--- config.mk ---
export PLATFORM = ihp-sg13g2
export DESIGN_NAME = tm_clause_engine
export DESIGN_NICKNAME = d
export VERILOG_FILES = /design/src/rtl/tm_clause_engine.sv
export SDC_FILE = /design/constraint.sdc
export NUM_CORES = 1
export LEC_CHECK = 0
export ABC_CLOCK_PERIOD_IN_PS = 9100
export BUFFER_PORTS_ARGS = -buffer_cell sg13g2_buf_4
export CAP_MARGIN = 20
export CORE_AREA = 25 25 611 614
export CTS_CLUSTER_SIZE = 6
export DETAILED_ROUTE_END_ITERATION = 10
export DIE_AREA = 0 0 636 639
export PLACE_DENSITY = 0.5
export SLEW_MARGIN = 40
export SYNTH_ARGS = -nofsm -noshare
export SYNTH_HDL_FRONTEND = slang
export SYNTH_SLANG_ARGS = --single-unit
--- constraint.sdc ---
create_clock -name clk -period 9.1 [get_ports clk]
set_clock_uncertainty 0.2 [all_clocks]
set_input_delay 2.275 -clock clk [delete_from_list [all_inputs] [get_ports clk]]
set_output_delay 2.275 -clock clk [all_outputs]
set_load 0.02 [all_outputs]
--- src/rtl/tm_clause_engine.sv ---
// Chunk-serial Tsetlin Machine clause evaluator for one class: streams exclude masks
// per chunk, ANDs literal matches, emits clause vector and signed class sum.
// Optional: define TM_EMPTY_CLAUSE_ZERO_EN to force clauses with no included literal to 0.
module tm_clause_engine #(
    parameter int  N_FEATURES = 784,
    parameter int  CHUNK      = 32,
    parameter int  N_CLAUSES  = 16,
    localparam int NCHUNK     = (N_FEATURES + CHUNK - 1) / CHUNK,
    localparam int AW         = ($clog2(NCHUNK) > 1) ? $clog2(NCHUNK) : 1,
    localparam int SUM_W      = $clog2(N_CLAUSES) + 1
) (
    input  logic                          clk,
    input  logic                          rst,
    input  logic                          in_valid,
    output logic                          in_ready,
    input  logic [N_FEATURES-1:0]         features,
    output logic                          ta_rd_en,
    output logic [AW-1:0]                 ta_addr,
    input  logic [N_CLAUSES*2*CHUNK-1:0]  ta_rdata,
    output logic                          out_valid,
    input  logic                          out_ready,
    output logic [N_CLAUSES-1:0]          clause_out,
    output logic signed [SUM_W-1:0]       class_sum
);

    localparam int PADDED = NCHUNK * CHUNK;
    localparam int CW     = AW + 1;

    typedef enum logic [1:0] {IDLE, RUN, DONE} state_t;

    state_t                  state, state_nxt;
    logic [CW-1:0]           rd_cnt;
    logic [PADDED-1:0]       feat_q;
    logic [N_CLAUSES-1:0]    acc;
    logic [N_CLAUSES-1:0]    chunk_pass;
    logic [N_CLAUSES-1:0]    clause_eff;
    logic [AW-1:0]           ev_idx;
    logic [CHUNK-1:0]        f_chunk;
    logic [CHUNK-1:0]        pad;
    logic                    accept;
    logic                    ev_en;
    logic                    last_ev;
    logic signed [SUM_W-1:0] sum_acc;

    assign accept  = in_valid & in_ready;
    // rd_cnt counts reads issued; the chunk read one cycle earlier is evaluated now.
    assign ev_en   = (state == RUN) && (rd_cnt != '0);
    assign last_ev = (state == RUN) && (rd_cnt == CW'(NCHUNK));
    assign ev_idx  = ev_en ? AW'(rd_cnt - CW'(1)) : '0;

    // NOTE: state and datapath registers use non-blocking assignments so every
    // flop samples pre-edge values, independent of process ordering.
    always_ff @(posedge clk) begin
        if (rst) state <= IDLE;
        else     state <= state_nxt;
    end

    // NOTE: every output of this block gets a default first, so no path leaves
    // a signal unassigned and no latch is inferred.
    always_comb begin
        state_nxt = state;
        in_ready  = 1'b0;
        ta_rd_en  = 1'b0;
        ta_addr   = '0;
        out_valid = 1'b0;
        case (state)
            IDLE: begin
                in_ready = 1'b1;
                if (in_valid) state_nxt = RUN;
            end
            RUN: begin
                if (rd_cnt < CW'(NCHUNK)) begin
                    ta_rd_en = 1'b1;
                    ta_addr  = rd_cnt[AW-1:0];
                end
                if (last_ev) state_nxt = DONE;
            end
            DONE: begin
                out_valid = 1'b1;
                if (out_ready) state_nxt = IDLE;
            end
            default: state_nxt = IDLE;
        endcase
    end

    // Per-chunk literal evaluation; padding lanes pass whatever the mask says.
    always_comb begin
        logic [2*CHUNK-1:0] lane;
        lane       = '0;
        chunk_pass = '0;
        f_chunk    = feat_q[int'(ev_idx)*CHUNK +: CHUNK];
        for (int j = 0; j < CHUNK; j++)
            pad[j] = (int'(ev_idx) * CHUNK + j) >= N_FEATURES;
        for (int c = 0; c < N_CLAUSES; c++) begin
            lane          = ta_rdata[c*2*CHUNK +: 2*CHUNK];
            chunk_pass[c] = &(lane | {f_chunk | pad, ~f_chunk | pad});
        end
    end

    // NOTE: the wide feature register carries no reset; it is always loaded on
    // accept before it is read, so a reset would only cost routing.
    always_ff @(posedge clk) begin
        if (accept) feat_q <= PADDED'(features);
    end

    always_ff @(posedge clk) begin
        if (rst) begin
            rd_cnt <= '0;
            acc    <= '1;
        end else if (accept) begin
            rd_cnt <= '0;
            acc    <= '1;
        end else if (state == RUN) begin
            if (!last_ev) rd_cnt <= rd_cnt + CW'(1);
            if (ev_en)    acc    <= acc & chunk_pass;
        end
    end

`ifdef TM_EMPTY_CLAUSE_ZERO_EN
    logic [N_CLAUSES-1:0] incl;
    logic [N_CLAUSES-1:0] chunk_incl;

    always_comb begin
        logic [2*CHUNK-1:0] lane_i;
        lane_i     = '0;
        chunk_incl = '0;
        for (int c = 0; c < N_CLAUSES; c++) begin
            lane_i        = ta_rdata[c*2*CHUNK +: 2*CHUNK];
            chunk_incl[c] = |(~lane_i & ~{pad, pad});
        end
    end

    always_ff @(posedge clk) begin
        if (rst || accept)        incl <= '0;
        else if (ev_en)           incl <= incl | chunk_incl;
    end

    assign clause_eff = acc & incl;
`else
    assign clause_eff = acc;
`endif

    // Even clauses vote positive, odd clauses negative.
    always_comb begin
        sum_acc = '0;
        for (int c = 0; c < N_CLAUSES; c++) begin
            if (clause_eff[c]) begin
                if (c % 2 == 0) sum_acc = sum_acc + SUM_W'(1);
                else            sum_acc = sum_acc - SUM_W'(1);
            end
        end
    end

    assign clause_out = (state == DONE) ? clause_eff : '0;
    assign class_sum  = (state == DONE) ? sum_acc : '0;

endmodule

==> results of run 1 <==
==> per-stage QoR <==
| stage | worst slack [ns] | total power [mW] | hold slack, ns | utilization (%) |
|---|---|---|---|---|
| finish | 2.70 | 13.7 | 0.104 | 37.6 |
| global route | 2.41 | 14.1 | 0.116 | 37.6 |
| CTS | 2.68 | 13.7 | 0.102 | 37.6 |
| detailed placement | 2.78 | 9.24 | 0.0932 | 35.1 |
| global placement | 2.73 | 9.23 | 0.0927 | 35.1 |
| floorplan | 4.22 | 7.62 | 0.0763 | - |
==> logic make-up after synthesis <==
group                     count (synthesis)  synth area share (%)
AOI/OAI and AO/OA                       941                  10.6
muxes                                   974                  20.9
buffers and inverters                   617                  6.53
and+or+nand+nor                        1726                  16.9
xor gates and xnor gates                 34                 0.554
other                                     1               0.00815
DFF                                     808                  44.5
==> worst register-to-register path, stage delays in order, from the launching register on <==
cell and delay (ns):
sg13g2_dfrbpq_1 0.26, sg13g2_nor4_1 0.57, sg13g2_a21o_1 0.39, sg13g2_buf_1 0.28
sg13g2_buf_1 0.30, sg13g2_buf_1 0.26, sg13g2_o21ai_1 0.36, sg13g2_o21ai_1 0.23
sg13g2_mux4_1 0.32, sg13g2_inv_1 0.07, sg13g2_a21oi_1 0.38, sg13g2_buf_1 0.44
sg13g2_buf_1 0.41, sg13g2_nor2_1 0.09, sg13g2_nor4_1 0.18, sg13g2_o21ai_1 0.09
sg13g2_nor3_1 0.78, sg13g2_nand4_1 0.28, sg13g2_o21ai_1 0.12
==> report_power, final <==
group / switching (mW) / internal [mW]
Sequential: 0.333 / 5.71
Combinational: 1.77 / 1.42
Clock: 1.38 / 3.05
Total: 3.48 / 10.2
==> cell usage after synthesis, types with 46 or more instances <==
library cell     instances  area (um2)
sg13g2_mux2_1          927       16800
sg13g2_dfrbpq_1        808       39600
sg13g2_nor2_1          575        4170
sg13g2_o21ai_1         478        4340
sg13g2_a21oi_1         212        1920
sg13g2_nand2b_1        205        1860
sg13g2_buf_2           185        1680
sg13g2_buf_1           175        1270
sg13g2_nand2_1         167        1210
sg13g2_or2_1           166        1510
sg13g2_nor4_1          163        1770
sg13g2_inv_1           132         719
sg13g2_nor2b_1         104         943
sg13g2_a22oi_1         100        1080
sg13g2_nor3_1           96         871
sg13g2_a221oi_1         94        1360
sg13g2_buf_4            87        1260
sg13g2_nand3_1          63         572
sg13g2_a21o_1           56         711
sg13g2_and2_1           55         499
sg13g2_nand4_1          47         512
sg13g2_mux4_1           46        1750
==> cell usage in the layout, fill, tap and decap left out, types with 23 or more instances in the layout <==
cell / count
sg13g2_or4_1: 25
sg13g2_or2_1: 166
sg13g2_nand2b_1: 205
sg13g2_mux4_1: 46
sg13g2_inv_1: 132
sg13g2_a22oi_1: 100
sg13g2_buf_1: 517
sg13g2_nor4_1: 163
sg13g2_nand2_1: 167
sg13g2_nand4_1: 47
sg13g2_nand3b_1: 28
sg13g2_nor3_1: 96
sg13g2_mux2_1: 927
sg13g2_a21o_1: 56
sg13g2_dfrbpq_1: 808
sg13g2_tiehi: 808
sg13g2_buf_4: 1840
sg13g2_nor2b_1: 104
sg13g2_o21ai_1: 478
sg13g2_and2_1: 55
sg13g2_nor2_1: 575
sg13g2_a21oi_1: 212
sg13g2_xnor2_1: 23
sg13g2_nand3_1: 63
sg13g2_a221oi_1: 94
sg13g2_buf_16: 191
==> state kept, by name (all words and copies together), names as in the netlist <==
signal  count
feat_q    784
rd_cnt      6
state       2
acc        16
==> how the worst min path moves through the flow <==
stage	start	to
after floorplan	feat_q[658]$_DFFE_PP_	feat_q[658]$_DFFE_PP_
after global placement	feat_q[184]$_DFFE_PP_	feat_q[184]$_DFFE_PP_
after CTS	feat_q[658]$_DFFE_PP_	feat_q[658]$_DFFE_PP_
after global routing	feat_q[438]$_DFFE_PP_	feat_q[438]$_DFFE_PP_
after detailed placement	feat_q[658]$_DFFE_PP_	feat_q[658]$_DFFE_PP_
final	feat_q[289]$_DFFE_PP_	feat_q[289]$_DFFE_PP_
==> area by class of cell <==
class / instances / area share (%)
clock inverters: 1 / 0.00563
clock buffers: 191 / 6.72
repair buffers: 2360 / 23.6
tie cells: 808 / 4.55
flip-flops and latches: 808 / 30.7
inverters: 134 / 0.568
diodes: 6 / 0.0253
multi-input cells: 3675 / 33.8
==> routing by layer <==
layer,vias to the layer above,GRT usage [%]
Metal5,-,0.256
Metal4,129,1.21
Metal3,2466,23.6
Metal2,24800,35.3
Metal1,23700,-
==> impl_metrics.prom, run 1 <==
# TYPE chip_impl_metric gauge
chip_impl_metric{name="cts.repair.resized",unit=""} 0
chip_impl_metric{name="synth.cell_area",unit="um2"} 89000
chip_impl_metric{name="p_per_area",unit="nW/um2"} 106
chip_impl_metric{name="detail_route.wirelength.metal2",unit="mm"} 240
chip_impl_metric{name="max-clock-path-buffers",unit=""} 4
chip_impl_metric{name="gpl_congestion",unit=""} 0.696
chip_impl_metric{name="ys_seq_elements",unit=""} 808
chip_impl_info{name="critical_path.most_common_cell",value="sg13g2_xnor2_1"} 1
chip_impl_metric{name="drt_first_iter_violations",unit=""} 4588
chip_impl_metric{name="grt_first_pass_wirelength",unit="mm"} 607
chip_impl_metric{name="cts_htree_levels",unit=""} 5
chip_impl_info{name="tritoncts",value="built"} 1
chip_impl_info{name="crit_path_cell_trace",value="xnor2_1, xnor2_1, xnor2_1, xnor2_1, a21oi_2, nor4_2, nand3_1, xnor2_1, a22oi_1, nor4_2, mux2_1, mux2_1, a21o_1, buf_4"} 1
chip_impl_metric{name="final_cell_area",unit="um2"} 129000
chip_impl_info{name="critical_path_class",value="register to output port"} 1
chip_impl_metric{name="irDropWorstVdd",unit="V"} 0.00262
chip_impl_metric{name="cts.sink_count",unit=""} 808
chip_impl_metric{name="floorplan.initialDensity",unit="%"} 26.0
chip_impl_metric{name="timing.max_slew.rel_slack",unit="%"} 50.8
chip_impl_metric{name="fin_nets",unit=""} 9783
chip_impl_metric{name="critical-path-max-stage-delay",unit="ns"} 0.38
chip_impl_metric{name="total_negative_slack_for_setup_checks",unit="ns"} 0
chip_impl_metric{name="grt_start_max_net_pins",unit=""} 17
chip_impl_metric{name="multiInputGateArea",unit="um2"} 43600
chip_impl_metric{name="slew_violations",unit=""} 0
chip_impl_metric{name="drc",unit=""} 0
chip_impl_info{name="rr_startpoint",value="rd_cnt[3]$_SDFFE_PP0P_"} 1
chip_impl_metric{name="cellLeakagePower",unit="nW"} 14400
chip_impl_metric{name="fill_cells",unit=""} 21600
chip_impl_metric{name="clk_pin_slew",unit="ns"} 0.03
chip_impl_info{name="min_path_type",value="register to register"} 1
chip_impl_metric{name="port-buffer-count",unit=""} 1840
chip_impl_metric{name="tightestPinTransition",unit="ns"} 1.23
chip_impl_metric{name="average_routed_wire_per_standard_cell",unit="um"} 60.8
chip_impl_metric{name="clock_latency",unit="ns"} 0.43
chip_impl_metric{name="max_fanout_violation_count",unit=""} 1
chip_impl_metric{name="drtPass1Iterations",unit=""} 5
chip_impl_metric{name="placed_cells_incl_taps",unit=""} 7785
chip_impl_metric{name="final_antenna_violating_net_count",unit=""} 0
chip_impl_info{name="rsz0062_at_grt",value="no"} 1
chip_impl_metric{name="critical_path_depth",unit=""} 14
chip_impl_metric{name="setup_violations",unit=""} 0
chip_impl_metric{name="timing.final.crit_share",unit="%"} 70.3
chip_impl_info{name="crit_path_top_delay_cell",value="sg13g2_xnor2_1"} 1
chip_impl_metric{name="post_dp_cell_area",unit="um2"} 120000
chip_impl_metric{name="core",unit="um2"} 343000
chip_impl_info{name="critical_path.top_delay_family",value="XOR/XNOR gates"} 1
chip_impl_metric{name="cts-hold-fix-buffers",unit=""} 0
chip_impl_metric{name="boundaryPins",unit=""} 1841
chip_impl_metric{name="die_y",unit="um"} 639
chip_impl_metric{name="area.sequential",unit="um2"} 39600
chip_impl_metric{name="timing.reg2reg.worst_path_depth",unit=""} 18
chip_impl_metric{name="ys_warn_count",unit=""} 1
chip_impl_info{name="violations",value="fanout limit"} 1
chip_impl_info{name="cts_root_buffer",value="sg13g2_buf_16"} 1
chip_impl_metric{name="avgViaCountPerCell",unit=""} 6.39
chip_impl_metric{name="max_clock_freq",unit="MHz"} 156
chip_impl_metric{name="path_buf_inv",unit=""} 1
chip_impl_metric{name="grt_overflow",unit=""} 0
chip_impl_metric{name="globalRouteTotalUtil",unit="%"} 14.8
chip_impl_metric{name="timing.final.hold_violations",unit=""} 0
chip_impl_metric{name="vias",unit=""} 51000
chip_impl_metric{name="metal3_length",unit="mm"} 214
chip_impl_metric{name="row_cnt",unit=""} 155
chip_impl_metric{name="stdcell_count",unit=""} 7983
chip_impl_info{name="top_layer_used_by_detailed_routing",value="Metal5"} 1
chip_impl_info{name="start_kind",value="register"} 1
chip_impl_info{name="postSynth.topFlopCell",value="sg13g2_dfrbpq_1"} 1
chip_impl_metric{name="tap_cells",unit=""} 0
chip_impl_metric{name="layout-drive-gt1-share",unit="%"} 25.6
chip_impl_metric{name="wl_final",unit="mm"} 486
chip_impl_info{name="end_kind",value="output port"} 1
chip_impl_metric{name="maxCapViolations",unit=""} 0
chip_impl_metric{name="synth-seq-area-share",unit="%"} 44.5
chip_impl_metric{name="worstPathRequired",unit="ns"} 6.63
chip_impl_metric{name="path_max_fanout",unit=""} 8
chip_impl_metric{name="syn-instance-count",unit=""} 5101
chip_impl_info{name="status",value="complete, but fails checks"} 1
chip_impl_metric{name="area_growth_syn_to_layout",unit="%"} 44.9
chip_impl_metric{name="width_of_the_die",unit="um"} 636
chip_impl_metric{name="postSynthAreaPerCell",unit="um2"} 17.5
chip_impl_metric{name="metal4_length",unit="mm"} 28.5
chip_impl_info{name="crit-reg2reg-capture",value="acc[7]$_SDFFE_PP1P_"} 1
chip_impl_info{name="crit_start",value="acc[1]$_SDFFE_PP1P_"} 1
chip_impl_metric{name="critical_path_arrival",unit="ns"} 3.93
chip_impl_metric{name="hold_depth",unit=""} 2
chip_impl_metric{name="synth.distinct_cells",unit=""} 38
chip_impl_metric{name="fp.dieArea",unit="um2"} 406000
chip_impl_metric{name="cts_post_setup_buffers_inserted",unit=""} 0
chip_impl_metric{name="cts-buffers-inserted",unit=""} 184
chip_impl_metric{name="reg_to_reg_slack_setup",unit="ns"} 2.95
chip_impl_metric{name="period_needed",unit="ns"} 6.40
chip_impl_metric{name="initial_antenna_violation_count",unit=""} 12
chip_impl_metric{name="dp.final_hpwl",unit="mm"} 432
chip_impl_info{name="critical_path.endpoint",value="class_sum[3]"} 1
chip_impl_metric{name="first_global_vias",unit=""} 51000
(Power assumes the default switching activity.)
==> run 2: changes to the inputs <==
==> config.mk (replaced) <==
export PLATFORM = ihp-sg13g2
export DESIGN_NAME = tm_clause_engine
export DESIGN_NICKNAME = d
export VERILOG_FILES = /design/src/rtl/tm_clause_engine.sv
export SDC_FILE = /design/constraint.sdc
export NUM_CORES = 1
export LEC_CHECK = 0
export ABC_CLOCK_PERIOD_IN_PS = 5430
export BUFFER_PORTS_ARGS = -buffer_cell sg13g2_buf_4
export CAP_MARGIN = 20
export CORE_AREA = 25 25 605 608
export CTS_CLUSTER_SIZE = 6
export DETAILED_ROUTE_END_ITERATION = 10
export DIE_AREA = 0 0 630 633
export PLACE_DENSITY = 0.52
export SLEW_MARGIN = 40
export SYNTH_ARGS = -nofsm -noshare
export SYNTH_HDL_FRONTEND = slang
export SYNTH_SLANG_ARGS = --single-unit
==> constraint.sdc (replaced) <==
create_clock -name clk -period 5.43 [get_ports clk]
set_clock_uncertainty 0.2 [all_clocks]
set_input_delay 1.3575 -clock clk [delete_from_list [all_inputs] [get_ports clk]]
set_output_delay 1.3575 -clock clk [all_outputs]
set_load 0.02 [all_outputs]
==> run 2 against run 1 <==
Compared with the run above: the run still ends with fanout limit unresolved; non-clock buffer count increased by 67; die area decreased by 1.9%; hold slack got worse by 0.0051 ns; count of clock-buffer cells in the layout unchanged; setup slack got worse by 2.4 ns; first-iteration DRC count increased by 3.5%; critical path type is now register to register; largest power group unchanged.
==> impl_metrics.prom, run 2 (synthesis gave the netlist of run 1 again) <==
# TYPE chip_impl_metric gauge
chip_impl_metric{name="holdWs",unit="ns"} 0.0986
chip_impl_metric{name="layout-drive-gt1-share",unit="%"} 26.2
chip_impl_metric{name="metal3_length",unit="mm"} 213
chip_impl_metric{name="initial_antenna_violation_count",unit=""} 14
chip_impl_metric{name="avgViaCountPerCell",unit=""} 6.33
chip_impl_info{name="cts_root_buffer",value="sg13g2_buf_16"} 1
chip_impl_info{name="mostFrequentLayoutCells",value="sg13g2_buf_4 (1852), sg13g2_mux2_1 (927), sg13g2_dfrbpq_1 (808), sg13g2_tiehi (808), sg13g2_nor2_1 (575)"} 1
chip_impl_metric{name="port-buffer-count",unit=""} 1840
chip_impl_metric{name="max_fanout_violation_count",unit=""} 1
chip_impl_metric{name="cts.sink_count",unit=""} 808
chip_impl_metric{name="cts_htree_levels",unit=""} 5
chip_impl_info{name="final_common_cell",value="sg13g2_buf_4"} 1
chip_impl_metric{name="timing.final.hold_violations",unit=""} 0
chip_impl_metric{name="post_dp_cell_area",unit="um2"} 121000
chip_impl_metric{name="period_needed",unit="ns"} 5.17
chip_impl_metric{name="tap_cells",unit=""} 0
chip_impl_metric{name="cts-hold-fix-buffers",unit=""} 0
chip_impl_info{name="tritoncts",value="built"} 1
chip_impl_metric{name="grt_overflow",unit=""} 0
chip_impl_info{name="min-delay-start",value="feat_q[725]$_DFFE_PP_"} 1
chip_impl_metric{name="average_routed_wire_per_standard_cell",unit="um"} 58.7
chip_impl_info{name="status",value="complete, but fails checks"} 1
chip_impl_metric{name="boundaryPins",unit=""} 1841
chip_impl_info{name="min_path_type",value="register to register"} 1
chip_impl_info{name="start_kind",value="register"} 1
chip_impl_info{name="largest-register",value="feat_q"} 1
chip_impl_metric{name="detail_route.wirelength.metal2",unit="mm"} 232
chip_impl_metric{name="timing.final.crit_share",unit="%"} 95.2
chip_impl_metric{name="critical-path-max-stage-delay",unit="ns"} 0.80
chip_impl_info{name="top_layer_used_by_detailed_routing",value="Metal5"} 1
chip_impl_info{name="crit_start",value="rd_cnt[1]$_SDFFE_PP0P_"} 1
chip_impl_metric{name="cellLeakagePower",unit="nW"} 13800
chip_impl_metric{name="grt_first_pass_wirelength",unit="mm"} 589
chip_impl_metric{name="first_global_vias",unit=""} 50800
chip_impl_info{name="end_kind",value="register"} 1
chip_impl_metric{name="report.power.total",unit="mW"} 22.9
chip_impl_metric{name="antennaDiodeCount",unit=""} 0
chip_impl_metric{name="maxCapViolations",unit=""} 0
chip_impl_metric{name="drc",unit=""} 0
chip_impl_metric{name="die_y",unit="um"} 633
chip_impl_metric{name="final_antenna_violating_net_count",unit=""} 0
chip_impl_metric{name="timing.max_slew.rel_slack",unit="%"} 60.3
chip_impl_metric{name="worstPathRequired",unit="ns"} 5.54
chip_impl_metric{name="largest_reg_flops",unit=""} 784
chip_impl_metric{name="critical_path_arrival",unit="ns"} 5.27
chip_impl_metric{name="setup_violations",unit=""} 0
chip_impl_metric{name="drt_first_iter_violations",unit=""} 4747
chip_impl_metric{name="drtPass1Iterations",unit=""} 6
chip_impl_metric{name="vias",unit=""} 50900
chip_impl_metric{name="tightestPinTransition",unit="ns"} 0.995
chip_impl_metric{name="gpl_congestion",unit=""} 0.711
chip_impl_metric{name="final_design_utilization",unit="%"} 38.7
chip_impl_metric{name="floorplan.initialDensity",unit="%"} 26.6
chip_impl_info{name="rr_startpoint",value="rd_cnt[1]$_SDFFE_PP0P_"} 1
chip_impl_metric{name="final_cell_area",unit="um2"} 130000
chip_impl_metric{name="clk_pin_slew",unit="ns"} 0.03
chip_impl_metric{name="fin_nets",unit=""} 9850
chip_impl_metric{name="max_clock_freq",unit="MHz"} 193
chip_impl_metric{name="max-clock-path-buffers",unit=""} 4
chip_impl_metric{name="fp.dieArea",unit="um2"} 399000
chip_impl_info{name="reg_top3",value="feat_q (784), acc (16), rd_cnt (6)"} 1
chip_impl_info{name="violations",value="fanout limit"} 1
chip_impl_metric{name="grt_start_max_net_pins",unit=""} 17
chip_impl_metric{name="globalRouteTotalUtil",unit="%"} 14.6
chip_impl_metric{name="p_per_area",unit="nW/um2"} 177
chip_impl_metric{name="metal4_length",unit="mm"} 26.6
chip_impl_info{name="rsz0062_at_grt",value="no"} 1
chip_impl_metric{name="slew_violations",unit=""} 0
chip_impl_metric{name="dp.final_hpwl",unit="mm"} 418
chip_impl_info{name="crit_path_cell_trace",value="buf_1, buf_1, buf_1, nor2_1, buf_1, buf_1, a22oi_1, nor2_1, nor4_1, nor2_1, nand2_1, and2_1, buf_1, or2_1, o21ai_1, nor4_1, nand4_1, nor4_1, nand2b_1"} 1
chip_impl_metric{name="area_growth_syn_to_layout",unit="%"} 45.7
chip_impl_metric{name="total_negative_slack_for_setup_checks",unit="ns"} 0
chip_impl_metric{name="clock_latency",unit="ns"} 0.43
chip_impl_info{name="critical_path_class",value="register to register"} 1
chip_impl_info{name="crit_path_top_delay_cell",value="sg13g2_nor4_1"} 1
chip_impl_metric{name="path_max_fanout",unit=""} 8
chip_impl_metric{name="row_cnt",unit=""} 153
chip_impl_metric{name="irDropWorstVdd",unit="V"} 0.00381
chip_impl_metric{name="wl_final",unit="mm"} 472
chip_impl_metric{name="core",unit="um2"} 335000
chip_impl_metric{name="fill_cells",unit=""} 20900
chip_impl_metric{name="width_of_the_die",unit="um"} 630
chip_impl_info{name="critical_path.most_common_cell",value="sg13g2_buf_1"} 1
chip_impl_metric{name="cts-buffers-inserted",unit=""} 184
==> run 2: cell count changes in the layout (fill, tap and decap cells not counted), moves of 4 or more <==
cell,delta
sg13g2_nor4_2,+4
sg13g2_buf_1,+7
sg13g2_buf_4,+12
sg13g2_buf_2,+46
sg13g2_antennanp,-6
sg13g2_nor4_1,-4
==> run 2: repair_timing <==
action                     4_1_cts  5_1_grt
setup endpoints to repair        4        6
gates resized for setup          2        5
setup buffers                    2       10
gates cloned                     0        0
pin swaps                        2        6
hold endpoints to repair         0        0
==> run 2: area by class of cell <==
cell class / instances / area (um2) / area share (%)
clock buffers: 191 / 8660 / 6.68
inverters: 134 / 733 / 0.565
tie cells: 808 / 5860 / 4.52
clock inverters: 2 / 10.9 / 0.00839
multi-input cells: 3675 / 43700 / 33.7
flip-flops and latches: 808 / 39600 / 30.5
repair buffers: 2427 / 31200 / 24.0
==> run 2: through the flow <==
| step | cells | worst slack, ns |
|---|---|---|
| after global routing | 8045 | 0.0219 |
| after detailed placement | 7840 | -0.0396 |
| after CTS | 8035 | 0.115 |
| after floorplan | 5908 | 1.46 |
| final | 8045 | 0.261 |
| after global placement | 7840 | 0.0922 |
==> run 2: final timing paths <==
check	endpoint	slack (ns)	cells after the start
worst min-delay path	feat_q[725]$_DFFE_PP_	0.1	2
worst max register to register	acc[13]$_SDFFE_PP1P_	0.26	19
worst max-delay path	acc[13]$_SDFFE_PP1P_	0.26	19
worst min register to register	feat_q[725]$_DFFE_PP_	0.1	2
==> run 2: power breakdown <==
| part | internal (mW) | total [mW] | switching, mW |
|---|---|---|---|
| sequential | 9.57 | 10.1 | 0.527 |
| clock | 5.11 | 7.42 | 2.29 |
| combinational | 2.43 | 5.42 | 2.99 |
| total | 17.1 | 22.9 | 5.81 |
==> run 2: critical path, delay by kind of cell, from the launching register on <==
kind | cells | cell delay, ns
buf+inv | 6 | 1.33
compound gates | 2 | 0.26
simple gates | 11 | 3.00
flops | 1 | 0.23
==> run 2: layer usage <==
layer	global-route usage [%]	vias up
Metal5	0.0294	-
Metal4	1.20	86
Metal3	23.9	2318
Metal2	34.3	24700
Metal1	-	23800
==> run 3: changes to the inputs <==
==> config.mk (replaced) <==
export PLATFORM = ihp-sg13g2
export DESIGN_NAME = tm_clause_engine
export DESIGN_NICKNAME = d
export VERILOG_FILES = /design/src/rtl/tm_clause_engine.sv
export SDC_FILE = /design/constraint.sdc
export NUM_CORES = 1
export LEC_CHECK = 0
export ABC_CLOCK_PERIOD_IN_PS = 5000
export BUFFER_PORTS_ARGS = -buffer_cell sg13g2_buf_4
export CAP_MARGIN = 20
export CORE_AREA = 25 25 604 607
export CTS_CLUSTER_SIZE = 6
export DETAILED_ROUTE_END_ITERATION = 10
export DIE_AREA = 0 0 629 632
export PLACE_DENSITY = 0.51
export SLEW_MARGIN = 40
export SYNTH_ARGS = -nofsm -noshare
export SYNTH_HDL_FRONTEND = slang
export SYNTH_SLANG_ARGS = --single-unit
==> constraint.sdc (replaced) <==
create_clock -name clk -period 5 [get_ports clk]
set_clock_uncertainty 0.2 [all_clocks]
set_input_delay 1.25 -clock clk [delete_from_list [all_inputs] [get_ports clk]]
set_output_delay 1.25 -clock clk [all_outputs]
set_load 0.02 [all_outputs]
==> run 3 against run 2 <==
Compared with the run above: the flow still finishes with violations (fanout limit); sequential share of layout area is 0.11 points lower; non-clock buffer count is 49 higher; cell count is 0.62% higher; setup slack worse by 0.031 ns; design area is 0.39% higher; sequential power is 9% higher; fmax is 8.4% higher; largest cell class unchanged.
==> impl_metrics.prom, run 3 (synthesis gave the netlist of run 1 again) <==
# TYPE chip_impl_metric gauge
chip_impl_metric{name="p_per_area",unit="nW/um2"} 191
chip_impl_metric{name="drt_first_iter_violations",unit=""} 4581
chip_impl_metric{name="initial_antenna_violation_count",unit=""} 13
chip_impl_metric{name="clk_pin_slew",unit="ns"} 0.03
chip_impl_info{name="critical_path.top_delay_family",value="buffers and inverters"} 1
chip_impl_metric{name="drtPass1Iterations",unit=""} 7
chip_impl_metric{name="gpl_congestion",unit=""} 0.718
chip_impl_metric{name="max_clock_freq",unit="MHz"} 210
chip_impl_metric{name="fp.dieArea",unit="um2"} 398000
chip_impl_metric{name="port-buffer-count",unit=""} 1840
chip_impl_info{name="critical_path.most_common_cell",value="sg13g2_buf_1"} 1
chip_impl_metric{name="layout-drive-gt1-share",unit="%"} 26.4
chip_impl_metric{name="p_clk_share",unit="%"} 32.4
chip_impl_metric{name="period_needed",unit="ns"} 4.77
chip_impl_metric{name="share_comb_of_total_power",unit="%"} 23.6
chip_impl_info{name="min_path_type",value="register to register"} 1
chip_impl_metric{name="worstPathRequired",unit="ns"} 5.09
chip_impl_info{name="start_kind",value="register"} 1
chip_impl_info{name="cts_root_buffer",value="sg13g2_buf_16"} 1
chip_impl_info{name="status",value="complete, but fails checks"} 1
chip_impl_info{name="reg_top3",value="feat_q (784), acc (16), rd_cnt (6)"} 1
chip_impl_metric{name="timing.max_slew.rel_slack",unit="%"} 61.3
chip_impl_info{name="final_common_cell",value="sg13g2_buf_4"} 1
chip_impl_metric{name="tightestPinTransition",unit="ns"} 0.969
chip_impl_metric{name="largest_reg_flops",unit=""} 784
chip_impl_metric{name="slew_violations",unit=""} 0
chip_impl_metric{name="clock_latency",unit="ns"} 0.45
chip_impl_metric{name="irDropWorstVdd",unit="V"} 0.00471
chip_impl_metric{name="path_max_fanout",unit=""} 8
chip_impl_metric{name="total_negative_slack_for_setup_checks",unit="ns"} 0
chip_impl_metric{name="netSwitchingPower",unit="mW"} 6.28
chip_impl_metric{name="wl_final",unit="mm"} 474
chip_impl_metric{name="avgViaCountPerCell",unit=""} 6.33
chip_impl_info{name="violations",value="fanout limit"} 1
chip_impl_metric{name="cts-buffers-inserted",unit=""} 184
chip_impl_info{name="tritoncts",value="built"} 1
chip_impl_metric{name="cell_internal_pwr",unit="mW"} 18.6
chip_impl_metric{name="width_of_the_die",unit="um"} 629
chip_impl_metric{name="critical_path_arrival",unit="ns"} 4.86
chip_impl_metric{name="row_cnt",unit=""} 153
chip_impl_metric{name="use_metal4",unit="%"} 1.05
chip_impl_metric{name="cts_htree_levels",unit=""} 5
chip_impl_metric{name="final_antenna_violating_net_count",unit=""} 0
chip_impl_info{name="critical_path_class",value="register to register"} 1
chip_impl_metric{name="boundaryPins",unit=""} 1841
chip_impl_info{name="rsz0062_at_grt",value="yes"} 1
chip_impl_metric{name="setup_violations",unit=""} 0
chip_impl_metric{name="grt_use_metal3",unit="%"} 23.9
chip_impl_metric{name="report.power.total",unit="mW"} 24.9
chip_impl_metric{name="core",unit="um2"} 335000
chip_impl_metric{name="average_routed_wire_per_standard_cell",unit="um"} 58.6
chip_impl_info{name="crit_path_top_delay_cell",value="sg13g2_nor4_1"} 1
chip_impl_metric{name="timing.final.crit_share",unit="%"} 95.4
chip_impl_metric{name="fin_nets",unit=""} 9899
chip_impl_metric{name="max-clock-path-buffers",unit=""} 4
chip_impl_metric{name="max_fanout_violation_count",unit=""} 1
chip_impl_metric{name="pwr-share-seq",unit="%"} 44.1
chip_impl_metric{name="cts.sink_count",unit=""} 808
chip_impl_metric{name="switching_share",unit="%"} 25.2
chip_impl_metric{name="grtUsagemetal2",unit="%"} 34.8
chip_impl_metric{name="floorplan.initialDensity",unit="%"} 26.6
chip_impl_metric{name="cellLeakagePower",unit="nW"} 13700
chip_impl_metric{name="path_buf_inv",unit=""} 9
chip_impl_metric{name="dp.final_hpwl",unit="mm"} 418
chip_impl_metric{name="grt_overflow",unit=""} 0
chip_impl_metric{name="maxCapViolations",unit=""} 0
chip_impl_info{name="largest-register",value="feat_q"} 1
chip_impl_metric{name="globalRouteTotalUtil",unit="%"} 14.7
chip_impl_info{name="mostFrequentLayoutCells",value="sg13g2_buf_4 (1858), sg13g2_mux2_1 (927), sg13g2_tiehi (808)"} 1
chip_impl_metric{name="placed_cells_incl_taps",unit=""} 7863
chip_impl_metric{name="vias",unit=""} 51200
chip_impl_metric{name="area_growth_syn_to_layout",unit="%"} 46.3
chip_impl_metric{name="timing.final.hold_violations",unit=""} 0
chip_impl_metric{name="grt_first_pass_wirelength",unit="mm"} 591
chip_impl_metric{name="stdcell_count",unit=""} 8095
chip_impl_metric{name="die_y",unit="um"} 632
chip_impl_metric{name="grt_start_max_net_pins",unit=""} 17
chip_impl_metric{name="first_global_vias",unit=""} 50900
chip_impl_metric{name="tap_cells",unit=""} 0
chip_impl_metric{name="critical-path-max-stage-delay",unit="ns"} 0.61
chip_impl_info{name="crit_path_cell_trace",value="buf_1, buf_1, buf_1, buf_1, buf_1, buf_1, mux2_1, a221oi_1, mux2_1, o21ai_1, buf_4, buf_2, buf_1, nand2b_1, o21ai_1, nor4_1, nand4_1, o21ai_1"} 1
chip_impl_info{name="global_route.peak_usage_layer",value="Metal2"} 1
chip_impl_metric{name="drc",unit=""} 0
chip_impl_info{name="end_kind",value="register"} 1
## run 3: metal layers
metal   wire length, um  vias up
Metal5             2120        -
Metal4            26900      113
Metal3           212000     2330
Metal2           233000    24900
Metal1                -    23900
## run 3: power groups by stage
stage / clock network (mW) / logic, mW / registers (mW)
3_3_place_gp: 0 / 5.81 / 11.0
5_1_grt: 8.37 / 6.32 / 11.1
4_1_cts: 8.08 / 5.86 / 11.0
6_report: 8.07 / 5.87 / 11.0
3_5_place_dp: 0 / 5.82 / 11.0
2_1_floorplan: 0 / 3.14 / 10.7
## run 3: path summary, 6_finish.rpt
path	start	to	cells past startpoint	slack, ns
max	rd_cnt[2]$_SDFFE_PP0P_	acc[1]$_SDFFE_PP1P_	18	0.23
min	feat_q[303]$_DFFE_PP_	feat_q[303]$_DFFE_PP_	2	0.10
max reg2reg	rd_cnt[2]$_SDFFE_PP0P_	acc[1]$_SDFFE_PP1P_	18	0.23
min reg2reg	feat_q[303]$_DFFE_PP_	feat_q[303]$_DFFE_PP_	2	0.10
## run 3: layout make-up
cell class	count	area, um2
Antenna cell	2	10.9
Clock buffer	191	8660
Clock inverter	1	7.26
Fill cell	21000	204000
Inverter	134	733
Multi-Input combinational cell	3675	43700
Sequential cell	808	39600
Tie cell	808	5860
Timing Repair Buffer	2476	31600
## run 3: through the flow
step | setup WS [ns] | hold slack (ns) | utilization, % | instance area (um2)
2_1_floorplan | 1.14 | 0.0763 | - | 94900
3_3_place_gp | -0.367 | 0.0911 | 36.2 | 121000
3_5_place_dp | -0.369 | 0.0961 | 36.2 | 121000
4_1_cts | 0.0463 | 0.103 | 38.8 | 130000
5_1_grt | -0.0716 | 0.114 | 38.9 | 130000
6_report | 0.230 | 0.101 | 38.9 | 130000
## run 3: repair_timing
item | in CTS | in global routing
hold buffers | 0 | 0
endpoints found under the hold margin | 0 | 0
pin swaps | 3 | 16
setup endpoints to repair | 5 | 6
gates resized for setup | 8 | 12
setup buffers | 4 | 34
## run 3: worst register-to-register path: cells and delay by family (launching register included)
| kind | cells | stage delay, ns |
|---|---|---|
| flip-flops | 1 | 0.23 |
| multiplexers | 2 | 0.44 |
| buffers and inverters | 9 | 2.04 |
| AO/OA/AOI/OAI | 4 | 0.69 |
| AND/OR/NAND/NOR | 3 | 1.03 |
